**config.mk**
```make
export PLATFORM = asap7
export DESIGN_NAME = vga_timing_gen_flat
export DESIGN_NICKNAME = d
export VERILOG_FILES = /design/src/rtl/vga_timing_gen_if.sv /design/src/rtl/vga_timing_gen.sv /design/src/flat_wrapper.sv
export SDC_FILE = /design/constraint.sdc
export NUM_CORES = 1
export LEC_CHECK = 0
export ABC_CLOCK_PERIOD_IN_PS = 580
export BUFFER_PORTS_ARGS = -buffer_cell BUFx2_ASAP7_75t_R
export CAP_MARGIN = 25
export CORE_ASPECT_RATIO = 1.5
export CORE_UTILIZATION = 60
export CORNER = BC
export CTS_CLUSTER_DIAMETER = 20
export CTS_CLUSTER_SIZE = 14
export DETAILED_ROUTE_END_ITERATION = 6
export PLACE_DENSITY = 0.95
export SETUP_SLACK_MARGIN = 50.0
export SLEW_MARGIN = 20
export SYNTH_ARGS = -nofsm -noshare
export SYNTH_HDL_FRONTEND = slang
export SYNTH_SLANG_ARGS = --single-unit
```
**constraint.sdc**
```tcl
# times in ps, capacitances in fF
create_clock -name clk -period 580 [get_ports clk]
set_clock_uncertainty 15 [all_clocks]
set_input_delay 58 -clock clk [delete_from_list [all_inputs] [get_ports clk]]
set_output_delay 58 -clock clk [all_outputs]
set_load 1 [all_outputs]
```
**src/rtl/vga_timing_gen_if.sv**
```systemverilog
// Timing bus between vga_timing_gen (master) and its pixel consumer (slave).
interface vga_timing_gen_if #(
  parameter int unsigned CNT_W   = 10,
  parameter int unsigned FRAME_W = 8
);
  logic               pix_en;
  logic [CNT_W-1:0]   hpos;
  logic [CNT_W-1:0]   vpos;
  logic               display_on;
  logic               line_start;
  logic               frame_start;
  logic [FRAME_W-1:0] frame_cnt;
  logic               hsync_o;
  logic               vsync_o;
  logic               de_o;
  logic [5:0]         tp_rgb;

  modport master (
    input  pix_en,
    output hpos, vpos, display_on, line_start, frame_start, frame_cnt,
           hsync_o, vsync_o, de_o, tp_rgb
  );

  modport slave (
    output pix_en,
    input  hpos, vpos, display_on, line_start, frame_start, frame_cnt,
           hsync_o, vsync_o, de_o, tp_rgb
  );
endinterface

```
**src/rtl/vga_timing_gen.sv**
```systemverilog
// Parametrised VGA timing generator with pixel enable and a delay-matched sync/de pipeline.
// Define VGA_TESTPAT_EN to build the 8-colour-bar test pattern on tp_rgb.
module vga_timing_gen #(
  parameter int unsigned H_ACTIVE   = 640,
  parameter int unsigned H_FP       = 16,
  parameter int unsigned H_SYNC     = 96,
  parameter int unsigned H_BP       = 48,
  parameter int unsigned V_ACTIVE   = 480,
  parameter int unsigned V_FP       = 10,
  parameter int unsigned V_SYNC     = 2,
  parameter int unsigned V_BP       = 33,
  parameter bit          SYNC_POL   = 1'b0,
  parameter int unsigned PIPE_DEPTH = 2,
  parameter int unsigned CNT_W      = 10,
  parameter int unsigned FRAME_W    = 8
) (
  input  logic             clk,
  input  logic             rst_n,
  vga_timing_gen_if.master bus
);

  localparam int unsigned H_TOTAL = H_ACTIVE + H_FP + H_SYNC + H_BP;
  localparam int unsigned V_TOTAL = V_ACTIVE + V_FP + V_SYNC + V_BP;
  localparam int unsigned XW      = CNT_W + 1;
  localparam int unsigned PW      = 9;

  // One extra bit so a limit equal to 2^CNT_W still compares correctly.
  localparam logic [CNT_W:0] H_ACT_X = XW'(H_ACTIVE);
  localparam logic [CNT_W:0] H_SS_X  = XW'(H_ACTIVE + H_FP);
  localparam logic [CNT_W:0] H_SE_X  = XW'(H_ACTIVE + H_FP + H_SYNC);
  localparam logic [CNT_W:0] V_ACT_X = XW'(V_ACTIVE);
  localparam logic [CNT_W:0] V_SS_X  = XW'(V_ACTIVE + V_FP);
  localparam logic [CNT_W:0] V_SE_X  = XW'(V_ACTIVE + V_FP + V_SYNC);

  localparam logic [CNT_W-1:0] H_LAST = CNT_W'(H_TOTAL - 1);
  localparam logic [CNT_W-1:0] V_LAST = CNT_W'(V_TOTAL - 1);

  localparam logic [PW-1:0] IDLE = {~SYNC_POL, ~SYNC_POL, 1'b0, 6'b00_0000};

  if (H_SYNC == 0 || V_SYNC == 0 || H_ACTIVE == 0 || V_ACTIVE == 0) begin : g_chk_zero
    $fatal(1, "vga_timing_gen: H_SYNC, V_SYNC, H_ACTIVE and V_ACTIVE must be > 0");
  end
  if (64'(H_TOTAL) > (64'(1) << CNT_W) || 64'(V_TOTAL) > (64'(1) << CNT_W)) begin : g_chk_cnt
    $fatal(1, "vga_timing_gen: line/frame totals do not fit in CNT_W bits");
  end
  if (PIPE_DEPTH > 8) begin : g_chk_pipe
    $fatal(1, "vga_timing_gen: PIPE_DEPTH must be 0..8");
  end

  logic [CNT_W-1:0]   hpos_q;
  logic [CNT_W-1:0]   vpos_q;
  logic [FRAME_W-1:0] frame_q;

  // Pixel/line/frame counters, advancing only on enabled clocks.
  always_ff @(posedge clk or negedge rst_n) begin
    if (!rst_n) begin
      hpos_q  <= '0;
      vpos_q  <= '0;
      frame_q <= '0;
    end else if (bus.pix_en) begin
      if (hpos_q == H_LAST) begin
        hpos_q <= '0;
        if (vpos_q == V_LAST) begin
          vpos_q  <= '0;
          frame_q <= frame_q + FRAME_W'(1);
        end else begin
          vpos_q <= vpos_q + CNT_W'(1);
        end
      end else begin
        hpos_q <= hpos_q + CNT_W'(1);
      end
    end
  end

  logic [CNT_W:0] hx;
  logic [CNT_W:0] vx;
  logic           de_raw;
  logic           hsync_raw;
  logic           vsync_raw;
  logic [5:0]     tp_raw;

  assign hx        = {1'b0, hpos_q};
  assign vx        = {1'b0, vpos_q};
  assign de_raw    = (hx < H_ACT_X) && (vx < V_ACT_X);
  assign hsync_raw = (hx >= H_SS_X && hx < H_SE_X) ? SYNC_POL : ~SYNC_POL;
  assign vsync_raw = (vx >= V_SS_X && vx < V_SE_X) ? SYNC_POL : ~SYNC_POL;

`ifdef VGA_TESTPAT_EN
  localparam bit H_POW2 = (H_ACTIVE >= 8) && ((H_ACTIVE & (H_ACTIVE - 1)) == 0);

  logic [2:0] bar;

  if (H_POW2) begin : g_bar_slice
    localparam int unsigned BAR_LSB = $clog2(H_ACTIVE) - 3;
    assign bar = hpos_q[BAR_LSB +: 3];
  end else begin : g_bar_chain
    // Bar k starts at ceil(k*H_ACTIVE/8), so hpos*8/H_ACTIVE equals the thresholds passed.
    always_comb begin
      bar = 3'd0;
      for (int i = 1; i < 8; i++) begin
        if (hx >= XW'((i * H_ACTIVE + 7) / 8)) bar = bar + 3'd1;
      end
    end
  end

  assign tp_raw = de_raw ? {bar[2], bar[2], bar[1], bar[1], bar[0], bar[0]} : 6'b00_0000;
`else
  assign tp_raw = 6'b00_0000;
`endif

  logic [PW-1:0] raw;
  logic [PW-1:0] dly;

  assign raw = {hsync_raw, vsync_raw, de_raw, tp_raw};

  if (PIPE_DEPTH == 0) begin : g_nopipe
    assign dly = raw;
  end else begin : g_pipe
    logic [PW-1:0] stage [PIPE_DEPTH];

    // Delay line keeping sync/de/pattern aligned with a multi-cycle renderer.
    always_ff @(posedge clk or negedge rst_n) begin
      if (!rst_n) begin
        for (int i = 0; i < PIPE_DEPTH; i++) stage[i] <= IDLE;
      end else if (bus.pix_en) begin
        stage[0] <= raw;
        for (int i = 1; i < PIPE_DEPTH; i++) stage[i] <= stage[i-1];
      end
    end

    assign dly = stage[PIPE_DEPTH-1];
  end

  assign bus.hpos        = hpos_q;
  assign bus.vpos        = vpos_q;
  assign bus.frame_cnt   = frame_q;
  assign bus.display_on  = de_raw;
  // Strobes are masked during reset so they read 0 while rst_n is low.
  assign bus.line_start  = rst_n && bus.pix_en && (hpos_q == '0);
  assign bus.frame_start = rst_n && bus.pix_en && (hpos_q == '0) && (vpos_q == '0);
  assign bus.hsync_o     = dly[8];
  assign bus.vsync_o     = dly[7];
  assign bus.de_o        = dly[6];
  assign bus.tp_rgb      = dly[5:0];

endmodule

```
**src/flat_wrapper.sv**
```systemverilog
// flat-port wrapper written by rule: the top's interface ports become plain ports
module vga_timing_gen_flat 
#(
  parameter int unsigned H_ACTIVE   = 640,
  parameter int unsigned H_FP       = 16,
  parameter int unsigned H_SYNC     = 96,
  parameter int unsigned H_BP       = 48,
  parameter int unsigned V_ACTIVE   = 480,
  parameter int unsigned V_FP       = 10,
  parameter int unsigned V_SYNC     = 2,
  parameter int unsigned V_BP       = 33,
  parameter bit          SYNC_POL   = 1'b0,
  parameter int unsigned PIPE_DEPTH = 2,
  parameter int unsigned CNT_W      = 10,
  parameter int unsigned FRAME_W    = 8
)
  (clk, rst_n, bus_pix_en, bus_hpos, bus_vpos, bus_display_on, bus_line_start, bus_frame_start, bus_frame_cnt, bus_hsync_o, bus_vsync_o, bus_de_o, bus_tp_rgb);
  vga_timing_gen_if #(.CNT_W(CNT_W), .FRAME_W(FRAME_W)) bus_i ();
  input  logic clk;
  input  logic rst_n;
  input wire logic [$bits(bus_i.pix_en)-1:0] bus_pix_en;
  output wire logic [$bits(bus_i.hpos)-1:0] bus_hpos;
  output wire logic [$bits(bus_i.vpos)-1:0] bus_vpos;
  output wire logic [$bits(bus_i.display_on)-1:0] bus_display_on;
  output wire logic [$bits(bus_i.line_start)-1:0] bus_line_start;
  output wire logic [$bits(bus_i.frame_start)-1:0] bus_frame_start;
  output wire logic [$bits(bus_i.frame_cnt)-1:0] bus_frame_cnt;
  output wire logic [$bits(bus_i.hsync_o)-1:0] bus_hsync_o;
  output wire logic [$bits(bus_i.vsync_o)-1:0] bus_vsync_o;
  output wire logic [$bits(bus_i.de_o)-1:0] bus_de_o;
  output wire logic [$bits(bus_i.tp_rgb)-1:0] bus_tp_rgb;
  assign bus_i.pix_en = bus_pix_en;
  assign bus_hpos = bus_i.hpos;
  assign bus_vpos = bus_i.vpos;
  assign bus_display_on = bus_i.display_on;
  assign bus_line_start = bus_i.line_start;
  assign bus_frame_start = bus_i.frame_start;
  assign bus_frame_cnt = bus_i.frame_cnt;
  assign bus_hsync_o = bus_i.hsync_o;
  assign bus_vsync_o = bus_i.vsync_o;
  assign bus_de_o = bus_i.de_o;
  assign bus_tp_rgb = bus_i.tp_rgb;
  vga_timing_gen #(.H_ACTIVE(H_ACTIVE), .H_FP(H_FP), .H_SYNC(H_SYNC), .H_BP(H_BP), .V_ACTIVE(V_ACTIVE), .V_FP(V_FP), .V_SYNC(V_SYNC), .V_BP(V_BP), .SYNC_POL(SYNC_POL), .PIPE_DEPTH(PIPE_DEPTH), .CNT_W(CNT_W), .FRAME_W(FRAME_W)) u_core (.clk(clk), .rst_n(rst_n), .bus(bus_i));
endmodule
```
==> key figures, run 1 <==
Floorplan
  • # rows: 30
  • Vert. Die Dim: 10.2 um
  • Die area: 76.6 um^2
  • Core area: 44.2 um^2
  • Starting Density: 61.3%
  • I/O pins: 43
  • Die X-Extent: 7.49 um

Min path
  • Hold WC Path Type: input pin to asynchronous set/reset pin

Routing
  • Routed wire length: 462 um
  • DRT M2 WL: 147 um
  • Avg Vias per Cell: 5.83
  • Top Metal Used: M5
  • M4 WL: 43 um
  • M3 Routed Length: 242 um
  • # DRC: 0
  • Routed wire per std cell: 1.48 um
  • ANT nets after route: 0
  • Vias post-DR: 1,819
  • Starting DRT DRC Count: 55
  • Number of detailed-route iterations in the first pass: 2

Layout
  • Number of diodes: 0
  • Share of layout cells above drive strength 1: 33.3%
  • Finished Cell Area: 32.7 um^2
  • Total Nets Final: 256
  • Non-Filler Instances: 312
  • Commonest non-fill, non-tap cells in the layout: BUFx2 (41), INVx1 (34), DFFASRHQNx1 (34), TIEHIx1 (34), XNOR2x2 (16)
  • Fillers: 217
  • Most common cell after layout, fill and taps aside: BUFx2
  • P&R area growth vs syn: 20.6%
  • Reg area: 12.9 um^2
  • Area of the multi-input gates: 11.5 um^2

Logic synthesis
  • Most common flop cell mapped by yosys: DFFASRHQNx1
  • Seq/Total Area, Yosys: 47.6%
  • Async S/R FF share, synth: 100%
  • Synthesized cell area: 27.1 um^2
  • Register bit total from synthesis: 34
  • Ys Warns: 1
  • Mapped Avg Cell Area: 0.147 um^2
  • Netlist cell types: 30
  • Mapped Cells: 184

CTS
  • H-tree Lvls: 2
  • TritonCTS clock tree: done
  • CTS resizes: 0
  • Clock transition at path regs: 22 ps
  • Bufs on Longest Clock Path: 2
  • Clk sinks: 34
  • # hold bufs at CTS: 0
  • CTS root buf: BUFx2
  • Worst-Skew Late Latency: 37 ps
  • # Post-CTS Setup Buffers: 0
  • Cts bufs inserted: 5

Timing
  • Fmax: 3250 MHz
  • Unrepaired setup endpoints after global routing: false
  • Slew HR: 64.6%
  • Pins Over Slew Limit: 0
  • Worst slew pin tran: 113 ps
  • Final Hold Viols: 0
  • Setup_tns: 0 ps
  • Final WS setup: 272 ps
  • Tmin final: 308 ps
  • Final setup viols: 0
  • Final worst-path cycle share: 53.0%

GRT
  • Largest net degree at the start of global routing: 36
  • Global-route wire length before repair: 753 um
  • Total GRT Usage: 7.64%
  • GRT overflow: 0
  • Number of global-route vias before repair: 1,688

Place
  • Placed insts: 306
  • DPL Wire Length: 364 um
  • Input/output buffers: 36
  • Dpl ws: 278 ps
  • DP Area: 32.1 um^2
  • Routability cong.: 0.496

Setup path
  • WS Path Type: flip-flop to output port
  • Crit-path max FO: 8
  • CP endpoint kind: output port
  • WP data arrival: 235 ps
  • Crit start category: flip-flop
  • Worst Path Required: 507 ps

Pwr
  • Lkg Pwr: 0.0166 uW
  • Clock share of power: 18.0%
  • Internal Pwr Total: 163 uW
  • Switch Pwr: 92.3 uW
  • PwrDens: 7810 nW/um^2
  • Switch share: 36.2%
  • Sequential share of power: 49.1%
  • Share of total power in combinational logic: 32.9%
  • IR drop worst, VDD: 3020 uV

Status
  • Status: completed

Run
  • Max-cap check violation count: 0
==> synth_stat cells (all sizes together), types with 6 or more instances <==
cell type,instances,area (um^2)
AO21,7,0.627
AND2,7,0.612
OR3,7,0.612
NAND2,6,0.525
BUF,12,1.01
DFFASRHQN,34,12.9
XNOR2,18,2.92
AND3,8,0.700
OR4,9,0.948
INV,36,1.62
==> final timing paths <==
check	startpoint	end	slack (ps)	depth (start not counted)
max reg2reg	u_core.bus.vpos[5]	u_core.bus.frame_cnt[5]	351	5
min in group clk	u_core.g_pipe.stage[16]	u_core.dly[7]	34	2
min	rst_n	u_core.bus.vpos[2]	23	1
max in group asynchronous	rst_n	u_core.g_pipe.stage[17]	475	1
max	u_core.bus.hpos[5]	bus_frame_start	272	5
min reg2reg	u_core.g_pipe.stage[16]	u_core.dly[7]	34	2
==> through the flow <==
step,util [%],total power (uW),hold slack [ps]
floorplan,-,191,17.2
finish,73.9,255,22.8
global placement,72.7,210,33.9
detailed placement,72.7,211,34.0
global route,73.9,263,24.0
CTS,73.9,255,24.3
==> flip-flops by register name (all words and copies together) (netlist names) <==
| signal | flops |
|---|---|
| u_core.bus.vpos | 10 |
| u_core.bus.frame_cnt | 8 |
| u_core.bus.hpos | 10 |
| u_core.dly | 3 |
| u_core.g_pipe.stage | 3 |
==> per-layer routing <==
layer	up-vias	global-route usage (%)
M1	688	-
M2	990	15.1
M4	28	2.75
M3	113	15.9
M6	0	0
M7	-	0
M5	0	3.67
==> final cells by class <==
type	count	share of cell area, %
tap	60	5.36
multi-input combinational	100	35.2
clock buffer	6	1.65
sequential	34	39.5
inverter	36	4.96
tie	40	5.36
timing repair buffer	36	8.04
==> power groups by stage <==
stage | Sequential [uW] | Combinational, uW | Clock, uW
after global placement | 127 | 83.3 | 0
final | 125 | 83.9 | 45.9
after floorplan | 118 | 73.5 | 0
after global routing | 127 | 88.2 | 48.2
after CTS | 125 | 84.3 | 45.9
after detailed placement | 127 | 84.0 | 0
==> cells by family (layout without fill, tap and decap cells) <==
logic type	after synthesis	count (layout)	synth area share, %
other	2	40	0.323
XOR/XNOR	18	18	10.8
AND/OR/NAND/NOR	64	64	24.9
buffers and inverters	48	78	9.69
flip-flops	34	34	47.6
AO/OA/AOI/OAI	18	18	6.78
==> critical path, cell delays in order (launching register included) <==
cell and delay [ps]:
DFFASRHQNx1 63, AND4x1 28, AND5x1 31, AND5x2 31
AND5x2 29, BUFx2 14
Power figures use the tool's default switching activity.
==> run 2, diff against run 1 <==
--- a/config.mk
+++ b/config.mk
@@ -5,16 +5,16 @@
 export SDC_FILE = /design/constraint.sdc
 export NUM_CORES = 1
 export LEC_CHECK = 0
-export ABC_CLOCK_PERIOD_IN_PS = 580
+export ABC_CLOCK_PERIOD_IN_PS = 290
 export BUFFER_PORTS_ARGS = -buffer_cell BUFx2_ASAP7_75t_R
 export CAP_MARGIN = 25
 export CORE_ASPECT_RATIO = 1.5
-export CORE_UTILIZATION = 60
+export CORE_UTILIZATION = 55
 export CORNER = BC
 export CTS_CLUSTER_DIAMETER = 20
 export CTS_CLUSTER_SIZE = 14
 export DETAILED_ROUTE_END_ITERATION = 6
-export PLACE_DENSITY = 0.95
+export PLACE_DENSITY = 0.89
 export SETUP_SLACK_MARGIN = 50.0
 export SLEW_MARGIN = 20
 export SYNTH_ARGS = -nofsm -noshare
==> constraint.sdc (replaced) <==
# times in ps, capacitances in fF
create_clock -name clk -period 290 [get_ports clk]
set_clock_uncertainty 15 [all_clocks]
set_input_delay 29 -clock clk [delete_from_list [all_inputs] [get_ports clk]]
set_output_delay 29 -clock clk [all_outputs]
set_load 1 [all_outputs]
==> key figures, run 2 (synthesis results as in run 1) <==
Timing
  • Final Hold Viols: 0 (unchanged)
  • Setup_tns: 0 ps (unchanged)
  • Fmax: 4020 MHz
  • Final setup viols: 0 (unchanged)
  • Hold Slack: 6.75 ps (-16.0 ps)
  • Slew HR: 76.1% (+11 points)
  • Tmin final: 249 ps
  • Worst slew pin tran: 76.6 ps (-36.7 ps)
  • Pins Over Slew Limit: 0 (unchanged)
  • Final worst-path cycle share: 85.8%
  • Unrepaired setup endpoints after global routing: true
  • Final WS setup: 41.1 ps (-231 ps)

CTS
  • Clock transition at path regs: 22 ps (about the same)
  • TritonCTS clock tree: done
  • Cts bufs inserted: 5 (unchanged)
  • Clk sinks: 34 (unchanged)
  • H-tree Lvls: 2 (unchanged)
  • Bufs on Longest Clock Path: 2 (unchanged)
  • CTS root buf: BUFx2
  • Worst-Skew Late Latency: 37 ps (about the same)

Place
  • Input/output buffers: 36 (unchanged)
  • Routability cong.: 0.501 (+1.2%)
  • Dpl ws: 55.8 ps (-223 ps)
  • DPL Wire Length: 365 um (+0.22%)

Pwr
  • PwrDens: 16,700 nW/um^2 (+110%)
  • Lkg Pwr: 0.0175 uW (+5.2%)
  • IR drop worst, VDD: 8050 uV (+170%)
  • Power, Total: 562 uW (+120%)

Status
  • Status: completed

Routing
  • Routed wire per std cell: 1.45 um (-2.2%)
  • Routed wire length: 469 um (+1.5%)
  • # DRC: 0 (unchanged)
  • Vias post-DR: 1,800 (-1.0%)
  • Avg Vias per Cell: 5.56 (-4.7%)
  • ANT nets after route: 0 (unchanged)
  • Starting DRT DRC Count: 45 (-18%)
  • Number of detailed-route iterations in the first pass: 4 (+2)

Layout
  • Reg area: 12.9 um^2 (unchanged)
  • Fillers: 223 (+2.8%)
  • Share of layout cells above drive strength 1: 35.9% (+2.5 points)
  • Commonest non-fill, non-tap cells in the layout: BUFx2 (42), INVx1 (34), DFFASRHQNx1 (34), TIEHIx1 (34), XNOR2x2 (16)
  • Area of the multi-input gates: 11.5 um^2 (unchanged)
  • Number of diodes: 0 (unchanged)
  • P&R area growth vs syn: 24.5%
  • Total Nets Final: 264 (+3.1%)
  • Most common cell after layout, fill and taps aside: BUFx2

Setup path
  • Reg2Reg Depth: 5 (unchanged)
  • CP startpoint: u_core.bus.hpos[6]
  • Critical Path Sink: bus_frame_start
  • Slowest Stage Delay on Critical Path: 46 ps (-17 ps)
  • Crit start category: flip-flop
  • FF-to-FF Start: u_core.bus.vpos[6]
  • Critical path cell sequence: AND4x1 -> AND5x1 -> AND5x2 -> AND5x2 -> BUFx3
  • Setup slack, reg-to-reg: 64 ps (-287 ps)
  • Slowest CP cell: DFFASRHQNx1
  • CP endpoint kind: output port
  • WS Path Type: flip-flop to output port
  • Most used cell, CP: AND5x2
  • WP data arrival: 205 ps (-30 ps)
  • Worst Path Required: 246 ps (-261 ps)
  • Reg2reg end: u_core.bus.frame_cnt[5]
  • Crit-path max FO: 2 (-6)

Floorplan
  • Core area: 47.5 um^2 (+7.4%)
  • # rows: 31 (+3.3%)
  • I/O pins: 43 (unchanged)
  • Die area: 81.9 um^2 (+7.0%)
  • Vert. Die Dim: 10.6 um (+3.6%)
  • Die X-Extent: 7.73 um (+3.3%)
  • Starting Density: 57.1% (-4.2 points)

GRT
  • Number of global-route vias before repair: 1,793 (+6.2%)
  • Global-route wire length before repair: 786 um (+4.4%)
  • Total GRT Usage: 7.39% (-0.25 points)
  • Largest net degree at the start of global routing: 35 (-2.8%)
  • GRT overflow: 0 (unchanged)

Min path
  • Hold WC Path Type: input pin to flip-flop

Run
  • Max-cap check violation count: 0 (unchanged)
## run 2: worst min-delay path by stage
| stage | start | endpoint | depth (start not counted) |
|---|---|---|---|
| after global placement | u_core.g_pipe.stage[16] | u_core.dly[7] | 2 |
| after global routing | bus_pix_en | u_core.dly[6] | 3 |
| after floorplan | rst_n | u_core.dly[7] | 0 |
| after detailed placement | u_core.g_pipe.stage[16] | u_core.dly[7] | 2 |
| final | bus_pix_en | u_core.dly[7] | 3 |
| after CTS | bus_pix_en | u_core.dly[7] | 3 |
## run 2: metrics by stage
step / instances / instance area [um^2] / util [%]
detailed placement: 309 / 32.3 / 68.0
finish: 324 / 33.7 / 71.1
global placement: 309 / 32.3 / 68.0
global route: 324 / 33.7 / 71.1
CTS: 322 / 33.5 / 70.7
floorplan: 222 / 28.8 / -
## run 2: critical path: cells and delay by family (launching register included)
family / cells / cell delay, ps
AND/OR/NAND/NOR: 4 / 109
flip-flops: 1 / 46
buffers and inverters: 1 / 13
## run 2: where the power goes
| part | internal [uW] | switching, uW | total [uW] |
|---|---|---|---|
| Combinational | 109 | 101 | 209 |
| Clock | 66.1 | 56.1 | 122 |
| Sequential | 195 | 36.2 | 231 |
| Total | 369 | 193 | 562 |
## run 2: repair_timing
action                                 CTS  global route
cloned                                   0             0
endpoints found under the hold margin   10             0
setup buffers                            4             2
setup endpoints to repair                2             1
pin swaps                                4             0
gates resized for setup                  1             0
hold buffers                             1             0
## run 2: area by class of cell
| type | count | share of cell area, % |
|---|---|---|
| clock buffer | 8 | 2.51 |
| inverter | 36 | 4.80 |
| multi-input combinational | 100 | 34.1 |
| sequential | 34 | 38.2 |
| tap | 62 | 5.36 |
| tie | 40 | 5.19 |
| timing repair buffer | 44 | 9.86 |
## run 2: layer usage
metal | wire [um] | up-vias | GRT usage, %
M6 | 0 | 0 | 0
M5 | 21 | 0 | 3.09
M1 | - | 706 | -
M4 | 45 | 31 | 2.40
M2 | 140 | 952 | 13.8
M7 | 0 | - | 0
M3 | 261 | 111 | 16.5
==> run 3, diff against run 2 <==
--- a/config.mk
+++ b/config.mk
@@ -9,14 +9,13 @@
 export BUFFER_PORTS_ARGS = -buffer_cell BUFx2_ASAP7_75t_R
 export CAP_MARGIN = 25
 export CORE_ASPECT_RATIO = 1.5
-export CORE_UTILIZATION = 55
+export CORE_UTILIZATION = 42
 export CORNER = BC
 export CTS_CLUSTER_DIAMETER = 20
 export CTS_CLUSTER_SIZE = 14
 export DETAILED_ROUTE_END_ITERATION = 6
-export PLACE_DENSITY = 0.89
-export SETUP_SLACK_MARGIN = 50.0
-export SLEW_MARGIN = 20
+export PLACE_DENSITY = 0.73
+export SETUP_SLACK_MARGIN = 20.0
 export SYNTH_ARGS = -nofsm -noshare
 export SYNTH_HDL_FRONTEND = slang
 export SYNTH_SLANG_ARGS = --single-unit
==> key figures, run 3 (synthesis results as in run 1) <==
Place
  • Placed insts: 319 (+3.2%)
  • DPL Wire Length: 378 um (+3.6%)
  • Routability cong.: 0.481 (-4.1%)
  • Input/output buffers: 36 (unchanged)

Setup path
  • Most used cell, CP: AND5x2
  • Critical path cell sequence: AND4x1 -> AND5x1 -> AND5x2 -> AND5x2 -> BUFx2
  • WP data arrival: 221 ps (+16 ps)
  • Slowest Stage Delay on Critical Path: 54 ps (+8 ps)
  • CP endpoint kind: output port
  • Crit start category: flip-flop
  • WS Path Type: flip-flop to output port
  • Reg2Reg Depth: 5 (unchanged)
  • Worst Path Required: 246 ps (about the same)
  • Setup slack, reg-to-reg: 60 ps (-4 ps)
  • Crit-path max FO: 5 (+3)
  • Reg2reg end: u_core.bus.frame_cnt[5]
  • FF-to-FF Start: u_core.bus.vpos[6]
  • Slowest CP cell: DFFASRHQNx1

Timing
  • Final setup viols: 0 (unchanged)
  • Fmax: 3780 MHz (-6.0%)
  • Pins Over Slew Limit: 0 (unchanged)
  • Tmin final: 265 ps (+15.8 ps)
  • Setup_tns: 0 ps (unchanged)
  • Final Hold Viols: 0 (unchanged)
  • Final worst-path cycle share: 91.3% (+5.5 points)
  • Unrepaired setup endpoints after global routing: false
  • Hold Slack: 6.23 ps (-0.518 ps)
  • Worst slew pin tran: 79.9 ps (+3.35 ps)
  • Slew HR: 75.0% (-1.0 points)

Layout
  • Commonest non-fill, non-tap cells in the layout: BUFx2 (43), INVx1 (34), DFFASRHQNx1 (34), TIEHIx1 (34), XNOR2x2 (16)
  • Share of layout cells above drive strength 1: 35.6% (-0.25 points)
  • Number of diodes: 0 (unchanged)
  • Non-Filler Instances: 333 (+2.8%)
  • P&R area growth vs syn: 25.2%
  • Total Nets Final: 263 (-0.38%)
  • Most common cell after layout, fill and taps aside: BUFx2
  • Fillers: 374 (+68%)

CTS
  • Clock transition at path regs: 22 ps (about the same)
  • CTS resizes: 0 (-1)
  • Bufs on Longest Clock Path: 2 (unchanged)
  • H-tree Lvls: 2 (unchanged)
  • TritonCTS clock tree: done
  • CTS root buf: BUFx2
  • Clk sinks: 34 (unchanged)
  • Worst-Skew Late Latency: 38 ps (about the same)
  • Cts bufs inserted: 5 (unchanged)

Pwr
  • Clock share of power: 22.0% (+0.3 points)
  • Switch share: 34.8% (+0.44 points)
  • Internal Pwr Total: 369 uW (about the same)
  • PwrDens: 16,700 nW/um^2 (about the same)
  • Sequential share of power: 41.4% (+0.3 points)
  • Lkg Pwr: 0.0174 uW (-0.72%)
  • IR drop worst, VDD: 3150 uV (-61%)
  • Power, Total: 566 uW (+0.61%)
  • Share of total power in combinational logic: 36.6% (-0.6 points)
  • Switch Pwr: 197 uW (+1.9%)

Routing
  • Vias post-DR: 1,837 (+2.1%)
  • Starting DRT DRC Count: 13 (-71%)
  • Avg Vias per Cell: 5.52 (-0.70%)
  • M4 WL: 38 um (-16%)
  • # DRC: 0 (unchanged)
  • DRT M2 WL: 167 um (+19%)
  • Number of detailed-route iterations in the first pass: 2 (-2)
  • M3 Routed Length: 261 um (unchanged)
  • Routed wire length: 496 um (+5.8%)
  • Routed wire per std cell: 1.49 um (+2.9%)
  • ANT nets after route: 0 (unchanged)

Min path
  • Hold_sp: bus_pix_en
  • Worst Hold Path EP: u_core.dly[8]
  • Hold WC Path Type: input pin to flip-flop
  • Hold depth: 3 (unchanged)

Status
  • Status: completed

Floorplan
  • I/O pins: 43 (unchanged)
  • Starting Density: 43.0% (-14 points)
  • # rows: 36 (+16%)
  • Vert. Die Dim: 11.8 um (+12%)
  • Core area: 63.0 um^2 (+33%)
  • Die area: 101 um^2 (+24%)
  • Die X-Extent: 8.56 um (+11%)

GRT
  • GRT overflow: 0 (unchanged)
  • Number of global-route vias before repair: 1,741 (-2.9%)
  • Total GRT Usage: 6.38% (-1.0 points)
  • Global-route wire length before repair: 817 um (+3.9%)
  • Largest net degree at the start of global routing: 35 (unchanged)

Run
  • Max-cap check violation count: 0 (unchanged)
run 3: cell count changes in the layout (fill, tap and decap cells not counted), sizes merged:
cell  before  now
BUF       52   51
run 3: worst max-delay path by stage:
stage	start	end	slack [ps]
after floorplan	u_core.bus.hpos[7]	bus_frame_start	75
after global placement	u_core.bus.hpos[5]	bus_frame_start	57
after detailed placement	u_core.bus.hpos[5]	bus_frame_start	56
after CTS	u_core.bus.hpos[8]	bus_frame_start	22
after global routing	u_core.bus.hpos[8]	bus_frame_start	21
final	u_core.bus.hpos[8]	bus_frame_start	25
run 3: layer usage:
metal	track usage (%)	part of all wire, %
M7	0	0
M5	3.45	5.6
M3	13.3	53
M2	12.5	34
M4	2.06	7.7
M6	0	0
run 3: power groups by stage:
stage	sequential [uW]	combinational, uW	clock, uW
2_1_floorplan	236	147	0
3_3_place_gp	253	171	0
3_5_place_dp	254	171	0
4_1_cts	235	199	126
5_1_grt	237	217	131
6_report	234	207	125
run 3: what timing repair did:
| action | in CTS | in global routing |
|---|---|---|
| endpoints found under the setup margin | 1 | 1 |
| setup buffers | 3 | 2 |
| hold buffers | 1 | 0 |
| hold endpoints to repair | 11 | 0 |
run 3: final cells by class:
type	count	area, um^2	area share, %
clock buffer	8	0.846	2.49
inverter	36	1.62	4.77
multi-input combinational	100	11.5	33.9
sequential	34	12.9	38.0
tap	72	2.10	6.19
tie	40	1.75	5.16
timing repair buffer	43	3.22	9.50
run 3: worst max-delay path: cells and delay by family, from the launching register on:
| kind | cells | cell delay [ps] |
|---|---|---|
| simple gates | 4 | 115 |
| flops | 1 | 54 |
| buf+inv | 1 | 14 |
run 3: per-stage QoR:
stage / setup slack [ps] / utilization (%) / cell area (um^2)
after floorplan: 74.7 / - / 28.8
after global placement: 57.1 / 51.7 / 32.6
after detailed placement: 56.0 / 51.7 / 32.6
after CTS: 21.7 / 53.6 / 33.7
after global routing: 21.1 / 53.8 / 33.9
final: 25.2 / 53.8 / 33.9
